--- src/rtl/ika87ad_mcseq_if.sv ---
// rtl/ika87ad_mcseq_if.sv - decoder, bus controller and microcode ROM signals of the sequencer
`timescale 1ns/1ps
interface ika87ad_mcseq_if;
  logic        i_IRD_VALID;
  logic [7:0]  i_IRD_START_ADDR;
  logic        i_BUS_CYCLE_DONE;
  logic        i_FLUSH;
  logic        o_MCROM_READ_TICK;
  logic [7:0]  o_MCROM_ADDR;
  logic [17:0] i_MCROM_DATA;
  logic [17:0] o_MC_WORD;
  logic        o_MC_VALID;
  logic [1:0]  o_BUS_CYCLE;
  logic        o_INSTR_END;

  modport slave (
    input  i_IRD_VALID, i_IRD_START_ADDR, i_BUS_CYCLE_DONE, i_FLUSH, i_MCROM_DATA,
    output o_MCROM_READ_TICK, o_MCROM_ADDR, o_MC_WORD, o_MC_VALID, o_BUS_CYCLE, o_INSTR_END
  );

  modport master (
    output i_IRD_VALID, i_IRD_START_ADDR, i_BUS_CYCLE_DONE, i_FLUSH, i_MCROM_DATA,
    input  o_MCROM_READ_TICK, o_MCROM_ADDR, o_MC_WORD, o_MC_VALID, o_BUS_CYCLE, o_INSTR_END
  );
endinterface

--- src/rtl/ika87ad_mcseq.sv ---
// rtl/ika87ad_mcseq.sv - microcode sequencer: fetches, holds and steps IKA87AD microwords
`timescale 1ns/1ps
module ika87ad_mcseq #(
  parameter logic [7:0]  P_IRD_ADDR = 8'd255,
  parameter logic [17:0] P_NOP_WORD = 18'h3C000
) (
  input  logic             i_CLK,
  input  logic             i_RST_n,
  input  logic             i_CEN,
  ika87ad_mcseq_if.slave   bus
);

  localparam logic [1:0] BC_RD4  = 2'b00;
  localparam logic [1:0] MCTYPE3 = 2'b11;

  typedef enum logic [1:0] {S_WAIT, S_ROM, S_LATCH, S_EXEC} state_t;

  state_t      state_q, state_d;
  logic [7:0]  addr_q, addr_d;
  logic        tick_q, tick_d;
  logic [17:0] word_q, word_d;
  logic        valid_q, valid_d;
  logic        end_q, end_d;
  logic [3:0]  cnt_q, cnt_d;
  logic [3:0]  rep_dec;

  // Only MCTYPE3 words with the repeat flag carry a hold count.
  assign rep_dec = (bus.i_MCROM_DATA[17:16] == MCTYPE3 && bus.i_MCROM_DATA[13])
                   ? bus.i_MCROM_DATA[12:9] : 4'd0;

  always_comb begin
    state_d = state_q;
    addr_d  = addr_q;
    tick_d  = 1'b0;
    word_d  = word_q;
    valid_d = valid_q;
    end_d   = 1'b0;
    cnt_d   = cnt_q;
    if (bus.i_FLUSH) begin
      state_d = S_WAIT;
      addr_d  = P_IRD_ADDR;
      word_d  = P_NOP_WORD;
      valid_d = 1'b0;
      cnt_d   = 4'd0;
    end else begin
      case (state_q)
        S_WAIT: begin
          if (bus.i_IRD_VALID) begin
            addr_d  = bus.i_IRD_START_ADDR;
            tick_d  = 1'b1;
            state_d = S_ROM;
          end
        end
        S_ROM: begin
          state_d = S_LATCH;
        end
        S_LATCH: begin
          word_d  = bus.i_MCROM_DATA;
          valid_d = 1'b1;
          cnt_d   = rep_dec;
          state_d = S_EXEC;
        end
        S_EXEC: begin
          if (bus.i_BUS_CYCLE_DONE) begin
            if (cnt_q != 4'd0) begin
              cnt_d = cnt_q - 4'd1;
            end else if (word_q[1:0] != BC_RD4) begin
              addr_d  = addr_q + 8'd1;
              tick_d  = 1'b1;
              valid_d = 1'b0;
              state_d = S_ROM;
            end else begin
              end_d   = 1'b1;
              valid_d = 1'b0;
              word_d  = P_NOP_WORD;
              addr_d  = P_IRD_ADDR;
              state_d = S_WAIT;
            end
          end
        end
        default: state_d = S_WAIT;
      endcase
    end
  end

  // Disabled edges hold every register, so the pulses stretch with i_CEN.
  always_ff @(posedge i_CLK or negedge i_RST_n) begin
    if (!i_RST_n) begin
      state_q <= S_WAIT;
      addr_q  <= P_IRD_ADDR;
      tick_q  <= 1'b0;
      word_q  <= P_NOP_WORD;
      valid_q <= 1'b0;
      end_q   <= 1'b0;
      cnt_q   <= 4'd0;
    end else if (i_CEN) begin
      state_q <= state_d;
      addr_q  <= addr_d;
      tick_q  <= tick_d;
      word_q  <= word_d;
      valid_q <= valid_d;
      end_q   <= end_d;
      cnt_q   <= cnt_d;
    end
  end

  assign bus.o_MCROM_READ_TICK = tick_q;
  assign bus.o_MCROM_ADDR      = addr_q;
  assign bus.o_MC_WORD         = word_q;
  assign bus.o_MC_VALID        = valid_q;
  assign bus.o_BUS_CYCLE       = word_q[1:0];
  assign bus.o_INSTR_END       = end_q;

endmodule
--- src/flat_wrapper.sv ---
// flat-port wrapper written by rule: the top's interface ports become plain ports
module ika87ad_mcseq_flat 
#(
  parameter logic [7:0]  P_IRD_ADDR = 8'd255,
  parameter logic [17:0] P_NOP_WORD = 18'h3C000
)
  (i_CLK, i_RST_n, i_CEN, bus_i_IRD_VALID, bus_i_IRD_START_ADDR, bus_i_BUS_CYCLE_DONE, bus_i_FLUSH, bus_i_MCROM_DATA, bus_o_MCROM_READ_TICK, bus_o_MCROM_ADDR, bus_o_MC_WORD, bus_o_MC_VALID, bus_o_BUS_CYCLE, bus_o_INSTR_END);
  ika87ad_mcseq_if bus_i ();
  input  logic i_CLK;
  input  logic i_RST_n;
  input  logic i_CEN;
  input wire logic [$bits(bus_i.i_IRD_VALID)-1:0] bus_i_IRD_VALID;
  input wire logic [$bits(bus_i.i_IRD_START_ADDR)-1:0] bus_i_IRD_START_ADDR;
  input wire logic [$bits(bus_i.i_BUS_CYCLE_DONE)-1:0] bus_i_BUS_CYCLE_DONE;
  input wire logic [$bits(bus_i.i_FLUSH)-1:0] bus_i_FLUSH;
  input wire logic [$bits(bus_i.i_MCROM_DATA)-1:0] bus_i_MCROM_DATA;
  output wire logic [$bits(bus_i.o_MCROM_READ_TICK)-1:0] bus_o_MCROM_READ_TICK;
  output wire logic [$bits(bus_i.o_MCROM_ADDR)-1:0] bus_o_MCROM_ADDR;
  output wire logic [$bits(bus_i.o_MC_WORD)-1:0] bus_o_MC_WORD;
  output wire logic [$bits(bus_i.o_MC_VALID)-1:0] bus_o_MC_VALID;
  output wire logic [$bits(bus_i.o_BUS_CYCLE)-1:0] bus_o_BUS_CYCLE;
  output wire logic [$bits(bus_i.o_INSTR_END)-1:0] bus_o_INSTR_END;
  assign bus_i.i_IRD_VALID = bus_i_IRD_VALID;
  assign bus_i.i_IRD_START_ADDR = bus_i_IRD_START_ADDR;
  assign bus_i.i_BUS_CYCLE_DONE = bus_i_BUS_CYCLE_DONE;
  assign bus_i.i_FLUSH = bus_i_FLUSH;
  assign bus_i.i_MCROM_DATA = bus_i_MCROM_DATA;
  assign bus_o_MCROM_READ_TICK = bus_i.o_MCROM_READ_TICK;
  assign bus_o_MCROM_ADDR = bus_i.o_MCROM_ADDR;
  assign bus_o_MC_WORD = bus_i.o_MC_WORD;
  assign bus_o_MC_VALID = bus_i.o_MC_VALID;
  assign bus_o_BUS_CYCLE = bus_i.o_BUS_CYCLE;
  assign bus_o_INSTR_END = bus_i.o_INSTR_END;
  ika87ad_mcseq #(.P_IRD_ADDR(P_IRD_ADDR), .P_NOP_WORD(P_NOP_WORD)) u_core (.i_CLK(i_CLK), .i_RST_n(i_RST_n), .i_CEN(i_CEN), .bus(bus_i));
endmodule
--- config.mk ---
export PLATFORM = asap7
export DESIGN_NAME = ika87ad_mcseq_flat
export DESIGN_NICKNAME = d
export VERILOG_FILES = /design/src/rtl/ika87ad_mcseq_if.sv /design/src/rtl/ika87ad_mcseq.sv /design/src/flat_wrapper.sv
export SDC_FILE = /design/constraint.sdc
export NUM_CORES = 1
export LEC_CHECK = 0
export ABC_CLOCK_PERIOD_IN_PS = 505
export BUFFER_PORTS_ARGS = -buffer_cell BUFx4_ASAP7_75t_R
export CAP_MARGIN = 10
export CORE_MARGIN = 1
export CORE_UTILIZATION = 58
export CORNER = BC
export CTS_BUF_LIST = BUFx8_ASAP7_75t_R
export CTS_CLUSTER_DIAMETER = 30
export DETAILED_ROUTE_END_ITERATION = 6
export HOLD_SLACK_MARGIN = 5.0
export MAX_ROUTING_LAYER = M5
export PLACE_DENSITY = 0.94
export SLEW_MARGIN = 15
export SYNTH_ARGS = -nofsm -noshare
export SYNTH_HDL_FRONTEND = slang
export SYNTH_SLANG_ARGS = --single-unit
--- constraint.sdc ---
# times in ps, capacitances in fF
create_clock -name i_CLK -period 505 [get_ports i_CLK]
set_input_delay 126.25 -clock i_CLK [delete_from_list [all_inputs] [get_ports i_CLK]]
set_output_delay 126.25 -clock i_CLK [all_outputs]
set_load 1 [all_outputs]
# Word-level counts from Yosys, hierarchy flattened
# Index checks and enable logic that the tools add are counted.
dict set report op_classes {
  addsub 2
  reduce_logical 11
  n_eq_ne 9
  mux 37
}
# op n
set ops {}
lappend ops {{2-to-1 mux 18 bit} 4}
lappend ops {{2-to-1 mux 8 bit} 5}
lappend ops {{one-hot mux 18 bit (2 select lines)} 1}
lappend ops {{2-to-1 mux 4 bit} 4}
lappend ops {{one-hot mux 8 bit (2 select lines)} 1}
lappend ops {{2-to-1 mux 1 bit} 14}
lappend ops {{inequality test 3 bit (second input constant)} 4}
lappend ops {{AND reduction 4 bit} 3}
lappend ops {{AND reduction 5 bit} 2}
lappend ops {{adder 8 x 1 -> 8 bit (second input constant)} 1}
lappend ops {{2-to-1 mux 2 bit} 4}
lappend ops {{one-hot mux 2 bit (4 select lines)} 1}
lappend ops {{one-hot mux 4 bit (2 select lines)} 1}
lappend ops {{== test 2 bit (second input constant)} 3}
lappend ops {{nonzero test 3 bit} 2}
lappend ops {{one-hot mux 1 bit (2 select lines)} 2}
lappend ops {{nonzero test 4 bit} 1}
lappend ops {{subtractor 4 x 1 -> 4 bit (second input constant)} 1}
lappend ops {{inequality test 3 x 2 -> 1 bit (second input constant)} 1}
lappend ops {{== test 2 x 1 -> 1 bit (second input constant)} 1}
lappend ops {{zero test 2 bit} 1}
lappend ops {{nonzero test 2 bit} 1}
lappend ops {{logical AND 1 bit} 1}
dict set report totals {
  elab_cells 66
  in_bits 32
  out_inout_bits 31
  ff_bits 35
}

# Logic depth before layout (Yosys ltp)
# Gate-level depths: netlist (run 1).
dict set report logic_depth {
  word_depth 6
  depth_mapped 8
  ltp_nobuf 5
}

# Worst setup path after synthesis (run 1)
# OpenSTA, ideal clock, no wires.
dict set report synth_path {
  path_type {input -> register}
  from {input port bus_i_FLUSH}
  to {register u_core.addr_q[0] (netlist: u_core.bus.o_MCROM_ADDR[0])}
  required_time_ps 499.7
  arrival_time_ps 274.1
  setup_time_ps 5.3
  path_buffers 3
  path_slack_ps 225.6
  path_stages 8
  cell_sequence {BUFx6f -> OR3x2 -> OA21x2 -> BUFx6f -> OA21x2 -> BUFx6f -> OA211x2 -> AO21x2}
}
dict set report synth_between {
  elab_chain_cells 2
  elab_cells_between_ends 6
  classes_between {eq/ne: 3; mux: 1; reduce/logical: 2}
}
# element line_no
set synth_rtl {}
lappend synth_rtl {{from (decl)} flat_wrapper.sv:15} ;# input wire logic [$bits(bus_i.i_FLUSH)-1:0] bus_i_FLUSH;
lappend synth_rtl {{inequality test 3 bit (no line) / nonzero test 3 bit (equally long branches)} -}
lappend synth_rtl {{AND reduction 5 bit (no line)} -}
lappend synth_rtl {{to (signal assigned)} ika87ad_mcseq.sv:98} ;# addr_q <= addr_d;
lappend synth_rtl {{to (decl)} ika87ad_mcseq.sv:19} ;# logic [7:0] addr_q, addr_d;
# Several ways; a longest one is shown, not always the timed one.
# A chain may end at the register's enable or synchronous reset.

# Worst setup path after layout (run 1)
dict set report layout_path {
  from {input port bus_i_FLUSH}
  to {register u_core.word_q[16] (netlist: u_core.bus.o_MC_WORD[16])}
}
dict set report layout_between {
  elab_chain_cells 2
  elab_cells_between_ends 6
  classes_between {eq/ne: 3; mux: 1; reduce/logical: 2}
}
# element line_no
set layout_rtl {}
lappend layout_rtl {{inequality test 3 bit (no line) / nonzero test 3 bit (equally long branches)} -}
lappend layout_rtl {{AND reduction 5 bit (no line)} -}
lappend layout_rtl {{to (signal assigned)} ika87ad_mcseq.sv:100} ;# word_q <= word_d;
lappend layout_rtl {{to (decl)} ika87ad_mcseq.sv:21} ;# logic [17:0] word_q, word_d;
# Several ways; a longest one is shown, not always the timed one.

==> flow_metrics.env, run 1 <==
export IMPL_status="completed"
export IMPL_grtUsagem4_pct=2.78
export IMPL_grt_max_degree=36
export IMPL_slew_violations=0
export IMPL_fin_tns_setup_ps=0
export IMPL_routed_wirelength_um=582
export IMPL_p_per_area_nw_per_um2=7960
export IMPL_whs_path_depth=1
export IMPL_dpl_instance_area_sq_um=35.9
export IMPL_antennaDiodeCount=0
export IMPL_ctsHoldBuffers=0
export IMPL_core_area_sq_um=46.3
export IMPL_place_ws_ps=171
export IMPL_synthArstFlopShare_pct=100
export IMPL_syn_to_final_growth_pct=32.2
export IMPL_use_m2_pct=18.9
export IMPL_ys_ff_latch=35
export IMPL_max_cap_violations=0
export IMPL_grt_overflow=0
export IMPL_worstMarginPinSlew_ps=90.5
export IMPL_min_to="u_core.bus.o_MCROM_ADDR[4]$_DFFE_PN1P_"
export IMPL_setup_worst_path_end_class="flip-flop"
export IMPL_io_buffers=62
export IMPL_synthFlopType="DFFASRHQNx1"
export IMPL_fin_area_sq_um=36.9
export IMPL_fp_row_count=25
export IMPL_reg2regPathDepth=5
export IMPL_drt_pass1_iter_count=3
export IMPL_skew_ps=1.96
export IMPL_vias=2162
export IMPL_drc=0
export IMPL_cts_buffer_depth=2
export IMPL_crit_type="input port to flip-flop"
export IMPL_rsz0062_at_grt="no"
export IMPL_drive_gt1_share_pct=33.8
export IMPL_synthCells=194
export IMPL_wire_per_inst_um=1.74
export IMPL_grt_pass1_wl_um=909
export IMPL_slowest_stage="NAND3x1"
export IMPL_root_buffer="BUFx8"
export IMPL_nNetsFinal=316
export IMPL_r2r_start="u_core.state_q[1]$_DFFE_PN0P_"
export IMPL_chipWidth_um=8.94
export IMPL_reg2reg_to="u_core.bus.o_MC_WORD[16]$_DFFE_PN1P_"
export IMPL_cts_setup_buffers=0
export IMPL_fin_crit_sh_pct=59.7
export IMPL_cts_tree="done"
export IMPL_ys_warnings_count=1
export IMPL_cp_start_kind="input port"
export IMPL_synth_area_sq_um=27.9
export IMPL_pin_count=63
export IMPL_leakagePower_nw=18.5
export IMPL_htreeDepth=2
export IMPL_clock_fmax_ghz=3.32
export IMPL_start_util_pct=60.3
export IMPL_fp_dieArea_sq_um=79.9
export IMPL_hold_viol_final=0
export IMPL_cp_arrival_ps=323
export IMPL_setup_slack_ps=204
export IMPL_clock_sinks=35
export IMPL_hold_class="flip-flop to flip-flop"
export IMPL_die_height_um=8.94
export IMPL_r2r_slack_ps=234
export IMPL_crit_family="simple AND/OR/NAND/NOR gates"
export IMPL_hold_start="u_core.bus.o_MCROM_ADDR[4]$_DFFE_PN1P_"
export IMPL_finalCriticalPeriod_ps=301
export IMPL_cts_clk_slew_worst_paths_ps=11
export IMPL_ys_types=31
export IMPL_worstPathCellList="BUFx4, OR3x2, AO21x1, NAND3x1, OR3x1, OA21x2"
export IMPL_clk_latency_ps=36
export IMPL_ctsResizeCount=0
export IMPL_dr_first_iter_drc_count=13
export IMPL_cpPeakStageDelay_ps=61
export IMPL_gp_routability_congestion=0.552
export IMPL_slew_headroom_pct=71.7
export IMPL_crit_buf_inv=1
export IMPL_busiest_layer="M3"
export IMPL_setup_viol=0
export IMPL_viasPerCell=6.47
export IMPL_dp_hpwl_um=448
export IMPL_crit_required_ps=526
export IMPL_synth_area_per_cell_sq_um=0.144
export IMPL_cts_made_buffers=5
export IMPL_crit_fanout=18
export IMPL_seq_area_frac_synth_pct=47.5
export IMPL_ir_drop_mv=1.88
export IMPL_ant_nets=0
export IMPL_grt_use_total_pct=11.8
export IMPL_grt_pass1_vias=1988
export IMPL_grt_use_m3_pct=18.9
routing by layer:
| metal | vias up | wire length (um) |
|---|---|---|
| M1 | 817 | - |
| M2 | 1110 | 175 |
| M3 | 181 | 296 |
| M4 | 54 | 67 |
| M5 | 0 | 42 |
| M6 | 0 | 0 |
| M7 | - | 0 |
worst max-delay path by stage:
stage	startpoint	to	cells past startpoint
global route	bus_i_FLUSH	u_core.bus.o_MC_WORD[16]$_DFFE_PN1P_	6
floorplan	bus_i_FLUSH	u_core.bus.o_MCROM_ADDR[0]$_DFFE_PN1P_	8
finish	bus_i_FLUSH	u_core.bus.o_MC_WORD[16]$_DFFE_PN1P_	6
CTS	bus_i_FLUSH	u_core.bus.o_MC_WORD[16]$_DFFE_PN1P_	6
global placement	bus_i_FLUSH	u_core.bus.o_MC_WORD[14]$_DFFE_PN1P_	6
detailed placement	bus_i_FLUSH	u_core.bus.o_MC_WORD[17]$_DFFE_PN1P_	6
placed cells by master, fill, tap and decap left out, types with 2 or more instances in the layout:
cell and n:
INVx1 36, AO21x1 18, OA21x2 14, AO32x1 3
OAI21x1 6, BUFx4 62, AO22x1 11, DFFASRHQNx1 35
AOI21x1 2, BUFx8 5, TIEHIx1 35, OR3x1 7
AND3x1 9, OR2x2 2, OA211x2 4, AOI22x1 5
AND4x1 5, NAND2x1 5, NOR2x1 4, OA22x2 3
OAI22x1 3
registers in the layout (all words and copies together), names as in the netlist:
register                      cells
u_core.bus.o_INSTR_END            1
u_core.bus.o_MCROM_ADDR           8
u_core.bus.o_MCROM_READ_TICK      1
u_core.bus.o_MC_VALID             1
u_core.bus.o_MC_WORD             18
u_core.cnt_q                      4
u_core.state_q                    2
metrics by stage:
stage	util, %	std cells	power, mW	hold WS (ps)
global route	79.7	334	0.302	45.7
CTS	79.7	334	0.294	44.5
detailed placement	77.5	327	0.213	44.2
global placement	77.5	327	0.212	44.0
floorplan	-	228	0.175	41.3
finish	79.7	334	0.294	45.0
cell families after synthesis:
group	after synthesis	share of synthesized area (%)
AOI/OAI and AO/OA	71	28.8
other	1	0.157
DFF	35	47.5
buffers and inverters	48	10.1
and+or+nand+nor	39	13.4
cell usage after synthesis, types with 5 or more instances:
cell	number	area [sq um]
AOI22x1	5	0.729
AND4x1	5	0.510
BUFx2	6	0.437
OR3x1	7	0.612
NAND2x1	5	0.437
OA21x2	14	1.43
DFFASRHQNx1	35	13.3
AND3x1	9	0.787
AO22x1	11	1.44
AO21x1	18	1.57
OAI21x1	6	0.700
INVx1	35	1.53
where the power goes:
part	switching [mW]	internal (mW)
logic	0.0432	0.0540
clock network	0.0353	0.0463
registers	0.0127	0.102
total	0.0912	0.202
cell type report:
cell class	count	area [sq um]
flip-flops and latches	35	13.3
multi-input cells	110	11.8
fillers	227	9.40
repair buffers	62	6.33
inverters	35	1.53
tie cells	35	1.53
well taps	50	1.46
clock buffers	5	0.875
clock inverters	2	0.117
No activity file was read; power rests on OpenSTA's default activity.
==> run 2, diff against run 1 <==
Settings changed: ABC_CLOCK_PERIOD_IN_PS 505 to 255, CORE_UTILIZATION 58 to 49, PLACE_DENSITY 0.94 to 0.85.
Clock period 505 ps to 255 ps, I/O delays scaled along.
==> run 2 against run 1 <==
Against the previous run:
- via count increased by 0.42%
- setup slack got worse by 160 ps
- cell count increased by 3.3%
- global-route usage decreased by 0.61 points
- register-to-register slack got worse by 190 ps
==> flow_metrics.env, run 2 (synthesized netlist as in run 1, its figures left out) <==
export IMPL_status="completed"
export IMPL_max_cap_violations=0
export IMPL_worstMarginPinSlew_ps=74.7
export IMPL_ir_drop_mv=3.66
export IMPL_wire_per_inst_um=1.72
export IMPL_grt_pass1_wl_um=983
export IMPL_rsz0062_at_grt="no"
export IMPL_slew_violations=0
export IMPL_drive_gt1_share_pct=35.4
export IMPL_hold_class="input port to async pin"
export IMPL_fillers=294
export IMPL_ctsHoldBuffers=0
export IMPL_wl_m3_um=286
export IMPL_multi_input_area_sq_um=11.8
export IMPL_vias=2171
export IMPL_reg2reg_to="u_core.bus.o_MC_WORD[8]$_DFFE_PN0P_"
export IMPL_chipWidth_um=9.55
export IMPL_cts_tree="done"
export IMPL_grt_pass1_vias=2135
export IMPL_cp_start_kind="flip-flop"
export IMPL_routed_wirelength_um=594
export IMPL_fin_crit_sh_pct=84.5
export IMPL_wl_m4_um=56
export IMPL_reg2regPathDepth=5
export IMPL_syn_to_final_growth_pct=35.5
export IMPL_p_seq_share_pct=35.7
export IMPL_root_buffer="BUFx8"
export IMPL_fin_tns_setup_ps=0
export IMPL_wirelength_m2_um=196
export IMPL_r2r_start="u_core.state_q[1]$_DFFE_PN0P_"
export IMPL_die_height_um=9.55
export IMPL_cp_arrival_ps=237
export IMPL_clock_fmax_ghz=4.64
export IMPL_pwr_share_clk_pct=31.4
export IMPL_grt_use_total_pct=11.2
export IMPL_htreeDepth=2
export IMPL_utilization_pct=69.1
export IMPL_slew_headroom_pct=76.7
export IMPL_cts_buffer_depth=2
export IMPL_dp_hpwl_um=475
export IMPL_p_total_uw=619
export IMPL_grt_overflow=0
export IMPL_clk_latency_ps=35
export IMPL_gp_routability_congestion=0.563
export IMPL_regArea_sq_um=13.3
export IMPL_ctsResizeCount=0
export IMPL_comb_power_share_pct=32.9
export IMPL_io_buffers=62
export IMPL_cts_setup_buffers=0
export IMPL_grt_max_degree=36
export IMPL_nNetsFinal=322
export IMPL_antennaDiodeCount=0
export IMPL_cts_made_buffers=5
export IMPL_largest_reg_flops=18
export IMPL_crit_required_ps=277
export IMPL_endpoint="u_core.bus.o_MC_WORD[8]$_DFFE_PN0P_"
export IMPL_r2r_slack_ps=40
export IMPL_ant_nets=0
export IMPL_crit_fanout=14
export IMPL_pin_count=63
export IMPL_cts_clk_slew_worst_paths_ps=11
export IMPL_internal_power_uw=437
export IMPL_leakagePower_nw=19.4
export IMPL_crit_start="u_core.state_q[1]$_DFFE_PN0P_"
export IMPL_dr_first_iter_drc_count=60
export IMPL_start_util_pct=51.0
export IMPL_skew_ps=1.57
export IMPL_finalCriticalPeriod_ps=215
export IMPL_final_cell_mix="62 x BUFx4, 36 x INVx1, 35 x DFFASRHQNx1, 35 x TIEHIx1, 18 x AO21x1"
export IMPL_drc=0
export IMPL_clock_sinks=35
export IMPL_setup_viol=0
export IMPL_fp_dieArea_sq_um=91.1
export IMPL_crit_type="flip-flop to flip-flop"
export IMPL_viasPerCell=6.29
export IMPL_p_sw_share_pct=29.4
export IMPL_switchingPower_uw=182
export IMPL_hold_viol_final=0
export IMPL_layout_commonest_cell="BUFx4"
export IMPL_fp_row_count=27
export IMPL_core_area_sq_um=54.7
export IMPL_p_per_area_nw_per_um2=16400
export IMPL_setup_worst_path_end_class="flip-flop"
export IMPL_drt_pass1_iter_count=3
==> run 2: layer usage <==
layer | global-route usage [%] | share of wire (%) | vias to the layer above
M2 | 18.1 | 33 | 1130
M3 | 16.7 | 48 | 161
M5 | 4.85 | 9.1 | 0
M1 | - | - | 830
M4 | 2.62 | 9.4 | 50
M7 | - | 0 | -
M6 | - | 0 | 0
==> run 2: worst max-delay path, stage by stage (launching register included) <==
cell and delay, ps:
DFFASRHQNx1 51, OR3x2 35, OA21x2 31, NAND3x1 42, BUFx3 24, AO22x1 17
==> run 2: worst min-delay path by stage <==
stage	start	end	slack (ps)	depth (start not counted)
2_1_floorplan	i_RST_n	u_core.bus.o_MCROM_ADDR[0]$_DFFE_PN1P_	38	0
3_3_place_gp	u_core.bus.o_MCROM_ADDR[5]$_DFFE_PN1P_	u_core.bus.o_MCROM_ADDR[5]$_DFFE_PN1P_	43	1
3_5_place_dp	u_core.bus.o_MCROM_ADDR[5]$_DFFE_PN1P_	u_core.bus.o_MCROM_ADDR[5]$_DFFE_PN1P_	44	1
4_1_cts	i_RST_n	u_core.bus.o_MCROM_READ_TICK$_DFFE_PN0P_	40	1
5_1_grt	i_RST_n	u_core.bus.o_MCROM_READ_TICK$_DFFE_PN0P_	39	1
6_report	i_RST_n	u_core.bus.o_MC_WORD[0]$_DFFE_PN0P_	39	1
==> run 2: layout make-up <==
cell class	count	area share, %
Timing Repair Buffer	68	18.1
Multi-Input combinational cell	110	31.2
Inverter	35	4.05
Tap cell	54	4.17
Tie cell	35	4.05
Sequential cell	35	35.1
Clock buffer	7	3.24
Clock inverter	1	0.116
==> run 2: per-stage QoR <==
stage          setup WS, ps  cell area [sq um]  hold WS [ps]  std cells
2_1_floorplan          38.1               29.4          38.0        228
3_3_place_gp           12.7               36.5          43.2        337
3_5_place_dp           9.56               36.5          43.7        337
4_1_cts                40.0               37.8          40.3        345
5_1_grt                32.6               37.8          39.2        345
6_report               39.6               37.8          39.0        345
==> run 2: power groups by stage <==
| stage | clock network [mW] | logic [mW] | registers [mW] |
|---|---|---|---|
| after floorplan | 0 | 0.126 | 0.221 |
| after global placement | 0 | 0.202 | 0.224 |
| after detailed placement | 0 | 0.204 | 0.225 |
| after CTS | 0.196 | 0.204 | 0.221 |
| after global routing | 0.202 | 0.214 | 0.223 |
| final | 0.195 | 0.204 | 0.221 |
==> run 3, diff against run 2 <==
Settings changed: ABC_AREA set to 1, ABC_CLOCK_PERIOD_IN_PS 255 to 170, CORE_UTILIZATION 49 to 51, PLACE_DENSITY 0.85 to 0.86.
Clock period 255 ps to 170 ps, I/O delays scaled along.
==> run 3 against run 2 <==
Against the previous run:
- the run now ends with setup timing unresolved
- critical path depth rose by 3
- highest routed layer unchanged
- setup slack got worse by 47 ps
- count of clock-buffer cells in the layout is 1 lower
- largest cell class is now multi-input gates
==> flow_metrics.env, run 3 <==
export IMPL_syn_to_final_growth_pct=44.3
export IMPL_rsz0062_at_grt="yes"
export IMPL_grt_max_degree=36
export IMPL_multi_input_area_sq_um=17.0
export IMPL_place_ws_ps=-7.55
export IMPL_ys_ff_latch=35
export IMPL_dp_hpwl_um=553
export IMPL_crit_fanout=14
export IMPL_synth_most_common_cell="INVx1"
export IMPL_status="complete, but fails checks"
export IMPL_comb_power_share_pct=60.3
export IMPL_viasPerCell=5.97
export IMPL_clk_latency_ps=36
export IMPL_drive_gt1_share_pct=37.9
export IMPL_grt_overflow=0
export IMPL_fp_dieArea_sq_um=102
export IMPL_r2r_start="u_core.state_q[1]$_DFFE_PN0P_"
export IMPL_cts_made_buffers=5
export IMPL_reg2regPathDepth=8
export IMPL_fin_cells=456
export IMPL_grt_pass1_wl_um=1150
export IMPL_dp_cells=438
export IMPL_holdWs_ps=13.3
export IMPL_layout_commonest_cell="BUFx4"
export IMPL_pin_count=63
export IMPL_dpl_instance_area_sq_um=45.7
export IMPL_grt_pass1_vias=2693
export IMPL_pwr_share_clk_pct=13.6
export IMPL_clock_sinks=35
export IMPL_p_seq_share_pct=26.1
export IMPL_regArea_sq_um=13.3
export IMPL_ys_warnings_count=1
export IMPL_grt_use_total_pct=11.5
export IMPL_synthFlopType="DFFASRHQNx1"
export IMPL_setup_viol=24
export IMPL_cp_arrival_ps=199
export IMPL_synthCells=257
export IMPL_ys_top_cells_by_area="DFFASRHQNx1 40%, OAI21x1 19%, INVx1 7.8%"
export IMPL_fillers=320
export IMPL_p_total_mw=2.06
export IMPL_vias=2723
export IMPL_dr_first_iter_drc_count=43
export IMPL_p_per_area_nw_per_um2=42700
export IMPL_cts_clk_slew_worst_paths_ps=12
export IMPL_skew_ps=2.10
export IMPL_start_util_pct=53.2
export IMPL_yosysTopAreaCellShare_pct=39.6
export IMPL_cts_tree="done"
export IMPL_synthTopCellsByCount="60 x INVx1, 54 x OAI21x1, 35 x DFFASRHQNx1, 24 x NOR2x1, 16 x NAND2x1"
export IMPL_slew_violations=0
export IMPL_chipWidth_um=10.1
export IMPL_utilization_pct=76.7
export IMPL_root_buffer="BUFx8"
export IMPL_reg2reg_to="u_core.bus.o_MC_WORD[0]$_DFFE_PN0P_"
export IMPL_wire_per_inst_um=1.54
export IMPL_htreeDepth=2
export IMPL_p_sw_share_pct=39.1
export IMPL_ir_drop_mv=9.54
export IMPL_seq_area_frac_synth_pct=39.6
export IMPL_fin_crit_sh_pct=104
export IMPL_antennaDiodeCount=0
export IMPL_max_cap_violations=0
export IMPL_finalCriticalPeriod_ps=177
export IMPL_drt_pass1_iter_count=2
export IMPL_worstMarginPinSlew_ps=85.9
export IMPL_hold_class="input port to async pin"
export IMPL_cp_start_kind="flip-flop"
export IMPL_ant_nets=0
export IMPL_synthArstFlopShare_pct=100
export IMPL_internal_power_mw=1.26
export IMPL_largest_reg_flops=18
export IMPL_slew_headroom_pct=73.1
export IMPL_r2r_slack_ps=-7
export IMPL_routed_wirelength_um=701
export IMPL_io_buffers=62
export IMPL_fin_area_sq_um=48.3
export IMPL_ys_types=29
export IMPL_setup_worst_path_end_class="flip-flop"
export IMPL_fp_row_count=29
export IMPL_final_cell_mix="62 x BUFx4, 55 x INVx1, 54 x OAI21x1"
export IMPL_clock_fmax_ghz=5.64
export IMPL_hold_viol_final=0
export IMPL_drc=0
export IMPL_synth_area_sq_um=33.5
export IMPL_crit_required_ps=192
export IMPL_die_height_um=10.1
export IMPL_synth_area_per_cell_sq_um=0.130
export IMPL_violations="setup timing"
export IMPL_nNetsFinal=429
export IMPL_fin_tns_setup_ps=-119
export IMPL_cts_buffer_depth=2
export IMPL_crit_type="flip-flop to flip-flop"
export IMPL_switchingPower_uw=807
export IMPL_core_area_sq_um=63.0
export IMPL_leakagePower_nw=26.5
export IMPL_setup_slack_ps=-7.16
export IMPL_gp_routability_congestion=0.641
export IMPL_netlist_top_cell_by_area="DFFASRHQNx1"
## run 3: power groups by stage
stage | Combinational (mW) | Sequential, mW | Clock, mW
2_1_floorplan | 0.699 | 0.555 | 0
3_3_place_gp | 1.12 | 0.549 | 0
3_5_place_dp | 1.13 | 0.551 | 0
4_1_cts | 1.21 | 0.538 | 0.281
5_1_grt | 1.30 | 0.545 | 0.289
6_report | 1.24 | 0.539 | 0.280
## run 3: layout make-up
| class | count | share of cell area [%] |
|---|---|---|
| clock buffer | 6 | 2.17 |
| tap | 58 | 3.50 |
| tie | 35 | 3.17 |
| inverter | 62 | 5.91 |
| clock inverter | 2 | 0.271 |
| sequential | 35 | 27.5 |
| multi-input combinational | 151 | 35.1 |
| timing repair buffer | 107 | 22.4 |
## run 3: repair_timing
| action | in CTS | in global routing |
|---|---|---|
| hold buffers | 0 | 0 |
| resized for setup | 3 | 10 |
| hold endpoints to repair | 0 | 0 |
| setup buffers | 7 | 3 |
| pin swaps | 12 | 6 |
| setup endpoints to repair | 36 | 36 |
## run 3: critical path: stages (launching register included)
cell and delay [ps]:
DFFASRHQNx1 52, NOR2x2 18, NAND2x2 11, NAND2x2 17, INVx4 8, OAI21x1 12
BUFx6f 21, OAI21x1 11, OAI21x1 7
## run 3: how the worst max path moves through the flow
stage | from | end | slack, ps | cells after the start
2_1_floorplan | u_core.state_q[0]$_DFFE_PN0P_ | u_core.bus.o_MC_WORD[1]$_DFFE_PN0P_ | -33 | 8
3_3_place_gp | u_core.state_q[0]$_DFFE_PN0P_ | u_core.state_q[0]$_DFFE_PN0P_ | -6 | 8
3_5_place_dp | u_core.state_q[0]$_DFFE_PN0P_ | u_core.state_q[0]$_DFFE_PN0P_ | -8 | 8
4_1_cts | u_core.state_q[1]$_DFFE_PN0P_ | u_core.bus.o_MC_WORD[0]$_DFFE_PN0P_ | -5 | 8
5_1_grt | u_core.state_q[1]$_DFFE_PN0P_ | u_core.bus.o_MC_WORD[5]$_DFFE_PN0P_ | -12 | 8
6_report | u_core.state_q[1]$_DFFE_PN0P_ | u_core.bus.o_MC_WORD[0]$_DFFE_PN0P_ | -7 | 8
## run 3: kinds of logic (layout without fill, tap and decap cells)
group,Yosys count,after routing,synth area share [%]
compound gates,85,85,29.0
buf+inv,70,177,11.1
simple gates,62,62,18.2
flops,35,35,39.6
xor+xnor,4,4,1.92
other cells,1,35,0.131
## run 3: metal layers
layer	part of all wire [%]	routed length [um]	vias up	GRT usage [%]
M4	9.8	69	47	2.31
M1	-	-	1046	-
M6	0	0	0	-
M7	0	0	-	-
M3	52	365	163	19.0
M5	4.6	32	0	3.25
M2	33	234	1467	18.4
